<file path="config.mk">
export PLATFORM = asap7
export DESIGN_NAME = fixed_32_seq_div_flat
export DESIGN_NICKNAME = d
export VERILOG_FILES = /design/src/rtl/fixed_32_seq_div_if.sv /design/src/rtl/fixed_32_seq_div.sv /design/src/flat_wrapper.sv
export SDC_FILE = /design/constraint.sdc
export NUM_CORES = 1
export LEC_CHECK = 0
export BUFFER_PORTS_ARGS = -buffer_cell BUFx2_ASAP7_75t_R
export CELL_PAD_IN_SITES_DETAIL_PLACEMENT = 1
export CELL_PAD_IN_SITES_GLOBAL_PLACEMENT = 1
export CORE_ASPECT_RATIO = 0.75
export CORE_UTILIZATION = 32
export CORNER = TC
export CTS_BUF_LIST = BUFx8_ASAP7_75t_R
export DETAILED_ROUTE_END_ITERATION = 7
export GPL_TIMING_DRIVEN = 0
export PLACE_DENSITY_LB_ADDON = 0.05
export SLEW_MARGIN = 15
export SYNTH_ARGS = -nofsm -noshare
export SYNTH_HDL_FRONTEND = slang
export SYNTH_SLANG_ARGS = --single-unit
</file>
<file path="constraint.sdc">
# times in ps, capacitances in fF
create_clock -name clk -period 669 [get_ports clk]
set_clock_uncertainty 5 [all_clocks]
set_input_delay 133.8 -clock clk [delete_from_list [all_inputs] [get_ports clk]]
set_output_delay 133.8 -clock clk [all_outputs]
set_load 10 [all_outputs]
</file>
<file path="src/rtl/fixed_32_seq_div_if.sv">
`default_nettype none
// ---------------------------------------------------------------------------
// fixed_32_seq_div_if : operand/result handshake bundle for fixed_32_seq_div
// Rev 1.0
// ---------------------------------------------------------------------------
interface fixed_32_seq_div_if #(
  parameter int DATA_W = 32
);
  logic              in_valid;
  logic              in_ready;
  logic [DATA_W-1:0] dividend_in;
  logic [DATA_W-1:0] divisor_in;
  logic              out_valid;
  logic              out_ready;
  logic [DATA_W-1:0] quotient_out;
  logic              overflow;
  logic              div_by_zero;
  logic              busy;

  modport master (
    output in_valid, dividend_in, divisor_in, out_ready,
    input  in_ready, out_valid, quotient_out, overflow, div_by_zero, busy
  );

  modport slave (
    input  in_valid, dividend_in, divisor_in, out_ready,
    output in_ready, out_valid, quotient_out, overflow, div_by_zero, busy
  );
endinterface
`default_nettype wire

</file>
<file path="src/rtl/fixed_32_seq_div.sv">
`default_nettype none
// ---------------------------------------------------------------------------
// fixed_32_seq_div : signed Q24.8 restoring divider, one quotient bit per clock
// Rev 1.0
// ---------------------------------------------------------------------------
module fixed_32_seq_div #(
  parameter int DATA_W = 32,
  parameter int FRAC_W = 8
) (
  input  logic              clk,
  input  logic              rst,
  fixed_32_seq_div_if.slave bus
);

  localparam int NUM_W = DATA_W + FRAC_W;
  localparam int CNT_W = $clog2(NUM_W);
  localparam logic [CNT_W-1:0]  CNT_START = CNT_W'(NUM_W - 1);
  localparam logic [DATA_W-1:0] MAX_POS   = {1'b0, {(DATA_W-1){1'b1}}};
  localparam logic [DATA_W-1:0] MIN_NEG   = {1'b1, {(DATA_W-1){1'b0}}};
  localparam logic [NUM_W-1:0]  POS_LIMIT = {{FRAC_W{1'b0}}, MAX_POS};
  localparam logic [NUM_W-1:0]  NEG_LIMIT = {{FRAC_W{1'b0}}, MIN_NEG};

  typedef enum logic [1:0] {
    IDLE = 2'd0,
    CALC = 2'd1,
    FIX  = 2'd2,
    DONE = 2'd3
  } state_t;

  state_t state, state_next;

  logic              sign;
  logic [DATA_W-1:0] dmag;
  logic [NUM_W-1:0]  num;
  logic [DATA_W-1:0] rem;
  logic [NUM_W-1:0]  q;
  logic [CNT_W-1:0]  cnt;
  logic [DATA_W-1:0] quotient;
  logic              ovf;
  logic              dbz;

  logic              div_zero_in;
  logic [DATA_W-1:0] a_mag;
  logic [DATA_W-1:0] b_mag;
  logic [DATA_W:0]   rem_shift;
  logic [DATA_W:0]   rem_diff;
  logic              rem_ge;
  logic              q_over;
  logic [DATA_W-1:0] q_signed;

  // Magnitudes are unsigned, so -(-2^31) correctly becomes 2^31.
  assign div_zero_in = (bus.divisor_in == '0);
  assign a_mag       = bus.dividend_in[DATA_W-1] ? -bus.dividend_in : bus.dividend_in;
  assign b_mag       = bus.divisor_in[DATA_W-1]  ? -bus.divisor_in  : bus.divisor_in;

  // rem < |b| <= 2^31 always, so after the shift a borrow out of bit DATA_W means rem < |b|.
  assign rem_shift = {rem, num[NUM_W-1]};
  assign rem_diff  = rem_shift - {1'b0, dmag};
  assign rem_ge    = ~rem_diff[DATA_W];

  assign q_over   = sign ? (q > NEG_LIMIT) : (q > POS_LIMIT);
  assign q_signed = sign ? -q[DATA_W-1:0] : q[DATA_W-1:0];

  always_ff @(posedge clk) begin
    if (rst) begin
      state <= IDLE;
    end else begin
      state <= state_next;
    end
  end

  always_comb begin
    state_next = state;
    case (state)
      IDLE:    if (bus.in_valid) state_next = div_zero_in ? DONE : CALC;
      CALC:    if (cnt == '0) state_next = FIX;
      FIX:     state_next = DONE;
      DONE:    if (bus.out_ready) state_next = IDLE;
      default: state_next = IDLE;
    endcase
  end

  always_ff @(posedge clk) begin
    if (rst) begin
      sign     <= 1'b0;
      dmag     <= '0;
      num      <= '0;
      rem      <= '0;
      q        <= '0;
      cnt      <= '0;
      quotient <= '0;
      ovf      <= 1'b0;
      dbz      <= 1'b0;
    end else begin
      case (state)
        IDLE: begin
          if (bus.in_valid) begin
            sign <= bus.dividend_in[DATA_W-1] ^ bus.divisor_in[DATA_W-1];
            dmag <= b_mag;
            num  <= {a_mag, {FRAC_W{1'b0}}};
            rem  <= '0;
            q    <= '0;
            cnt  <= CNT_START;
            if (div_zero_in) begin
              quotient <= bus.dividend_in[DATA_W-1] ? MIN_NEG : MAX_POS;
              dbz      <= 1'b1;
              ovf      <= 1'b0;
            end
          end
        end
        CALC: begin
          rem <= rem_ge ? rem_diff[DATA_W-1:0] : rem_shift[DATA_W-1:0];
          q   <= {q[NUM_W-2:0], rem_ge};
          num <= {num[NUM_W-2:0], 1'b0};
          cnt <= cnt - 1'b1;
        end
        FIX: begin
          quotient <= q_over ? (sign ? MIN_NEG : MAX_POS) : q_signed;
          ovf      <= q_over;
          dbz      <= 1'b0;
        end
        DONE: begin
          if (bus.out_ready) begin
            ovf <= 1'b0;
            dbz <= 1'b0;
          end
        end
        default: ;
      endcase
    end
  end

  assign bus.in_ready     = (state == IDLE);
  assign bus.busy         = (state != IDLE);
  assign bus.out_valid    = (state == DONE);
  assign bus.quotient_out = quotient;
  assign bus.overflow     = ovf;
  assign bus.div_by_zero  = dbz;

endmodule
`default_nettype wire

</file>
<file path="src/flat_wrapper.sv">
// flat-port wrapper written by rule: the top's interface ports become plain ports
module fixed_32_seq_div_flat 
#(
  parameter int DATA_W = 32,
  parameter int FRAC_W = 8
)
  (clk, rst, bus_in_valid, bus_dividend_in, bus_divisor_in, bus_out_ready, bus_in_ready, bus_out_valid, bus_quotient_out, bus_overflow, bus_div_by_zero, bus_busy);
  fixed_32_seq_div_if #(.DATA_W(DATA_W)) bus_i ();
  input  logic clk;
  input  logic rst;
  input wire logic [$bits(bus_i.in_valid)-1:0] bus_in_valid;
  input wire logic [$bits(bus_i.dividend_in)-1:0] bus_dividend_in;
  input wire logic [$bits(bus_i.divisor_in)-1:0] bus_divisor_in;
  input wire logic [$bits(bus_i.out_ready)-1:0] bus_out_ready;
  output wire logic [$bits(bus_i.in_ready)-1:0] bus_in_ready;
  output wire logic [$bits(bus_i.out_valid)-1:0] bus_out_valid;
  output wire logic [$bits(bus_i.quotient_out)-1:0] bus_quotient_out;
  output wire logic [$bits(bus_i.overflow)-1:0] bus_overflow;
  output wire logic [$bits(bus_i.div_by_zero)-1:0] bus_div_by_zero;
  output wire logic [$bits(bus_i.busy)-1:0] bus_busy;
  assign bus_i.in_valid = bus_in_valid;
  assign bus_i.dividend_in = bus_dividend_in;
  assign bus_i.divisor_in = bus_divisor_in;
  assign bus_i.out_ready = bus_out_ready;
  assign bus_in_ready = bus_i.in_ready;
  assign bus_out_valid = bus_i.out_valid;
  assign bus_quotient_out = bus_i.quotient_out;
  assign bus_overflow = bus_i.overflow;
  assign bus_div_by_zero = bus_i.div_by_zero;
  assign bus_busy = bus_i.busy;
  fixed_32_seq_div #(.DATA_W(DATA_W), .FRAC_W(FRAC_W)) u_core (.clk(clk), .rst(rst), .bus(bus_i));
endmodule
</file>
==> results of run 1 <==
[routing by layer]
| metal | vias up | wire, um | global-route usage, % | part of all wire [%] |
|---|---|---|---|---|
| M7 | - | 0 | 0 | 0 |
| M6 | 0 | 0 | 0 | 0 |
| M5 | 0 | 78 | 1.23 | 1.5 |
| M4 | 85 | 235 | 2.21 | 4.6 |
| M3 | 422 | 2190 | 16.5 | 43 |
| M2 | 7889 | 2580 | 24.9 | 51 |
| M1 | 5253 | - | - | - |
[registers in the layout, summed over array words and instances (netlist names)]
| name | flops |
|---|---|
| u_core.rem | 32 |
| u_core.bus.div_by_zero | 1 |
| u_core.dmag | 32 |
| u_core.bus.quotient_out | 32 |
| u_core.num | 32 |
| u_core.q | 40 |
| u_core.cnt | 6 |
| u_core.state | 2 |
| u_core.bus.overflow | 1 |
| u_core.sign | 1 |
[final cells by class]
cell class | instances | area, um2 | share of cell area, %
Timing Repair Buffer | 102 | 7.44 | 3.71
Tap cell | 191 | 5.57 | 2.78
Inverter | 110 | 4.81 | 2.40
Buffer | 95 | 7.04 | 3.52
Clock buffer | 17 | 2.97 | 1.49
Clock inverter | 15 | 1.14 | 0.568
Sequential cell | 179 | 52.2 | 26.1
Multi-Input combinational cell | 1046 | 119 | 59.5
[tightest hold or removal path, stage by stage, from the launching register on]
cell	delay, ps
DFFHQNx1	53
OA22x2	22
OAI22x1	7
[kinds of logic after synthesis]
| family | after synthesis |
|---|---|
| AND/OR/NAND/NOR | 448 |
| AO/OA/AOI/OAI | 414 |
| buffers and inverters | 205 |
| flip-flops | 179 |
| XOR/XNOR | 160 |
| adder cells (fa/ha/maj) | 24 |
[per-stage QoR]
stage	setup TNS (ps)	setup WS (ps)	total power, mW	util (%)
finish	0	18.8	1.31	35.4
CTS	0	28.5	1.32	35.4
global route	0	5.21	1.36	35.4
detailed placement	-1513	-53.1	1.10	34.6
floorplan	0	25.3	0.993	-
global placement	-1437	-48.3	1.10	34.6
[cells in the final DEF, fill, tap and decap left out, drive strengths merged, types with 35 or more instances in the layout]
master / Yosys / routed
BUF: 95 / 214
OA21: 82 / 82
AO21: 86 / 86
AND2: 179 / 179
OR2: 35 / 35
INV: 110 / 125
OR3: 39 / 39
OAI22: 94 / 94
XNOR2: 133 / 133
DFFHQN: 179 / 179
AND3: 44 / 44
NAND2: 72 / 72
OA211: 50 / 50
[report_power, final]
| part | total (mW) | switching [mW] | internal (mW) |
|---|---|---|---|
| Clock | 0.223 | 0.129 | 0.0948 |
| Combinational | 0.679 | 0.354 | 0.325 |
| Sequential | 0.410 | 0.0354 | 0.375 |
| Total | 1.31 | 0.518 | 0.795 |
[path summary, 6_finish.rpt]
path,from,end
setup / recovery,bus_divisor_in[3],u_core.bus.quotient_out[13]
hold / removal,u_core.num[33],u_core.num[34]
setup reg to reg,u_core.q[0],u_core.bus.quotient_out[15]
hold reg to reg,u_core.num[33],u_core.num[34]
==> flow_summary.json, run 1 <==
{
  "synth-simple-area-share_pct": 22.3,
  "ctsHoldBuffers": 0,
  "synth_compound_area_share_pct": 26.9,
  "post_cts_resized": 0,
  "cts-buffers-inserted": 17,
  "synth_commonest_cells": "AND2x2 (179), DFFHQNx1 (179), XNOR2x2 (132)",
  "syn2layout_area_growth_pct": 9.35,
  "critPathRequiredTime_ps": 719,
  "die_h_um": 22.7,
  "pin_count": 105,
  "yosys.area.top_type": "DFFHQNx1",
  "num_antenna_cells": 0,
  "slowest_stage": "OR5x1",
  "place_area_um2": 196,
  "setup_viol": 0,
  "synth.net_count": 1499,
  "cp_top_family": "simple AND/OR/NAND/NOR gates",
  "synth_area_leaders": "DFFHQNx1 (28%), XNOR2x2 (12%), AND2x2 (8.5%)",
  "grt_pass1_vias": 12859,
  "nets": 1620,
  "finalHoldViolCount": 0,
  "routabilityCongestion": 0.573,
  "synthCells": 1430,
  "cts-root-buf": "BUFx8",
  "synthArstFlopShare_pct": 0,
  "cp-end-kind": "register",
  "clock-sinks": 179,
  "yosysUniqueCellTypes": 37,
  "cp_common_cell": "OR5x1",
  "synth_fa_ha_area_share_pct": 1.76,
  "p_per_area_nw_per_um2": 6560,
  "leakagePower_nw": 191,
  "cts_tree": "done",
  "dr.first_iter.drc_count": 208,
  "cts_buffer_depth": 2,
  "placedCellCount": 1723,
  "maxCapViolations": 0,
  "portBuffers": 102,
  "fill_cells": 3328,
  "dp_hpwl_mm": 3.96,
  "drtPass1Iterations": 4,
  "h-tree-depth": 4,
  "crit_chain": "BUFx2 -> OR5x1 -> OR5x1 -> OR5x1 -> OR5x1 -> OR4x1 -> OR3x1 -> OR2x2 -> AO211x2 -> BUFx3 -> BUFx4f -> OAI22x1 -> AND2x2",
  "drive_gt1_share_pct": 49.4,
  "fmax_mhz": 1540,
  "start_util_pct": 32.3,
  "final_area_um2": 200,
  "fin_crit_sh_pct": 97.2,
  "ff2ff_setup_slack_ps": 122,
  "hold-path-cell-count": 2,
  "synth.ff_latch_count": 179,
  "wl_mm": 5.08,
  "outcome": "completed",
  "ir_drop_uv": 1490,
  "clk_latency_ps": 70,
  "grt_pass1_wl_mm": 7.51,
  "avgRoutedWirePerCell_um": 2.90,
  "rsz0062_at_grt": "no",
  "fp.coreArea_um2": 566,
  "viasPerCell": 7.78,
  "max_stage_delay_ps": 68,
  "worst_slew_pin_slew_ps": 86.6,
  "synthXorXnorAreaFrac_pct": 14.0,
  "crit_cells": 13,
  "synth.avg_cell_area_um2": 0.128,
  "slew-limit-headroom_pct": 73.0,
  "cts_post_setup_buffers_inserted": 0,
  "grt_max_degree": 17,
  "ant_nets": 0,
  "ys_seq_area_share_pct": 28.5,
  "grt_overflow": 0,
  "ys.flop_type": "DFFHQNx1",
  "whs_ps": 58.4,
  "period_needed_ps": 650,
  "crit_type": "input port to register",
  "via_count": 13649,
  "hold_path.class": "register to register",
  "synth_top_area_share_pct": 28.5,
  "crit_buf_inv": 3,
  "yosysWarnings": 1,
  "drcViolationCount": 0,
  "synth_comb_area_leader": "compound AO/OA/AOI/OAI gates",
  "netlist_area_um2": 183,
  "crit_arrival_ps": 700,
  "grt.total_usage_pct": 9.18,
  "maxSlewViolCount": 0,
  "cp-start-kind": "input port",
  "clkSlewWorstSetupHoldPaths_ps": 20,
  "cp_max_fo": 10,
  "row_count": 76,
  "die-area_um2": 673,
  "stdcell_count": 1755,
  "rr_worst_depth": 12,
  "fp.dieW_um": 29.6
}
Power figures use the tool's default switching activity.
==> inputs of run 2 (changes only) <==
--- a/config.mk
+++ b/config.mk
@@ -14,6 +14,7 @@
 export CTS_BUF_LIST = BUFx8_ASAP7_75t_R
 export DETAILED_ROUTE_END_ITERATION = 7
 export GPL_TIMING_DRIVEN = 0
+export MAX_ROUTING_LAYER = M5
 export PLACE_DENSITY_LB_ADDON = 0.05
 export SLEW_MARGIN = 15
 export SYNTH_ARGS = -nofsm -noshare
==> flow_summary.json, run 2 (same netlist as run 1, synthesis figures left out) <==
{
  "cts_buffer_depth": 2,
  "num_antenna_cells": 0,
  "fp.dieW_um": 29.6,
  "totalPowerFinal_mw": 1.31,
  "die-area_um2": 673,
  "syn2layout_area_growth_pct": 9.35,
  "layout_commonest_cell": "BUFx2",
  "cts-buffers-inserted": 17,
  "cp_top_family": "simple AND/OR/NAND/NOR gates",
  "max_stage_delay_ps": 68,
  "cp-end-kind": "register",
  "die_h_um": 22.7,
  "layout_common_cells": "BUFx2 (193), AND2x2 (179), DFFHQNx1 (179)",
  "fmax_mhz": 1540,
  "ir_drop_uv": 1500,
  "grt_pass1_vias": 12788,
  "pin_count": 105,
  "ctsHoldBuffers": 0,
  "h-tree-depth": 4,
  "grt_overflow": 0,
  "rsz0062_at_grt": "no",
  "crit_arrival_ps": 700,
  "p_per_area_nw_per_um2": 6560,
  "clkSlewWorstSetupHoldPaths_ps": 20,
  "crit_buf_inv": 3,
  "avgRoutedWirePerCell_um": 2.90,
  "top_register": "u_core.q",
  "nets": 1620,
  "fin_crit_sh_pct": 97.3,
  "drive_gt1_share_pct": 49.4,
  "portBuffers": 102,
  "finalHoldViolCount": 0,
  "clock-sinks": 179,
  "routabilityCongestion": 0.624,
  "setup_viol": 0,
  "grt_pass1_wl_mm": 7.53,
  "final.setup.tns_ps": 0,
  "viasPerCell": 7.75,
  "dp_hpwl_mm": 3.96,
  "critPathRequiredTime_ps": 718,
  "cp_max_fo": 10,
  "maxCapViolations": 0,
  "cts_tree": "done",
  "row_count": 76,
  "cp-start-kind": "input port",
  "fp.coreArea_um2": 566,
  "period_needed_ps": 651,
  "cts-root-buf": "BUFx8",
  "leakagePower_nw": 191,
  "largest_register_ff_count": 40,
  "start_util_pct": 32.3,
  "slowest_stage": "OR5x1",
  "post_cts_resized": 0,
  "crit_chain": "BUFx2 -> OR5x1 -> OR5x1 -> OR5x1 -> OR5x1 -> OR4x1 -> OR3x1 -> OR2x2 -> AO211x2 -> BUFx3 -> BUFx4f -> OAI22x1 -> AND2x2",
  "grt_max_degree": 17,
  "crit_type": "input port to register",
  "whs_ps": 58.0,
  "clk_latency_ps": 70,
  "grt.total_usage_pct": 12.0,
  "cts_post_setup_buffers_inserted": 0,
  "worst_slew_pin_slew_ps": 86.3,
  "fill_cells": 3328,
  "dr.first_iter.drc_count": 225,
  "drcViolationCount": 0,
  "maxSlewViolCount": 0,
  "ant_nets": 0,
  "drtPass1Iterations": 4,
  "outcome": "completed",
  "hold_path.class": "register to register",
  "wl_mm": 5.09,
  "via_count": 13606,
  "slew-limit-headroom_pct": 73.0,
  "cp_common_cell": "OR5x1"
}
run 2: cell counts in the layout (fill, tap and decap cells not counted):
No cell type changed its count.
run 2: layer usage:
metal | routed length [um] | GRT usage, %
M3 | 2190 | 16.5
M6 | 0 | -
M4 | 185 | 1.93
M7 | 0 | -
M5 | 75 | 1.17
M2 | 2640 | 25.2
run 2: worst paths after layout:
check	startpoint	endpoint	slack, ps	depth (start not counted)
worst max-delay path	bus_divisor_in[3]	u_core.bus.quotient_out[13]	18	13
worst min-delay path	u_core.num[33]	u_core.num[34]	58	2
worst max register to register	u_core.q[0]	u_core.bus.quotient_out[15]	120	12
worst min register to register	u_core.num[33]	u_core.num[34]	58	2
run 2: cell type report:
cell class	instances	area [um2]	share of cell area, %
plain buffers	95	7.04	3.52
clock buffers	17	2.97	1.49
clock inverters	15	1.14	0.568
inverters	110	4.81	2.40
multi-input cells	1046	119	59.5
flip-flops and latches	179	52.2	26.1
well taps	191	5.57	2.78
repair buffers	102	7.44	3.71
run 2: report_power, final:
group	total [mW]	leakage [nW]	switching, mW	internal [mW]
sequential	0.410	39.7	0.0354	0.375
combinational	0.680	146	0.354	0.325
clock	0.223	5.29	0.128	0.0948
run 2: tightest hold or removal path, stage by stage (launching register included):
cell,delay [ps]
DFFHQNx1,53
OA22x2,21
OAI22x1,7
run 2: through the flow:
stage	utilization (%)	instance area, um2	cells	worst slack (ps)
finish	35.4	200	1755	18.2
global route	35.4	200	1755	5.22
CTS	35.4	200	1755	28.5
detailed placement	34.6	196	1723	-53.2
global placement	34.6	196	1723	-48.4
floorplan	-	183	1430	25.3
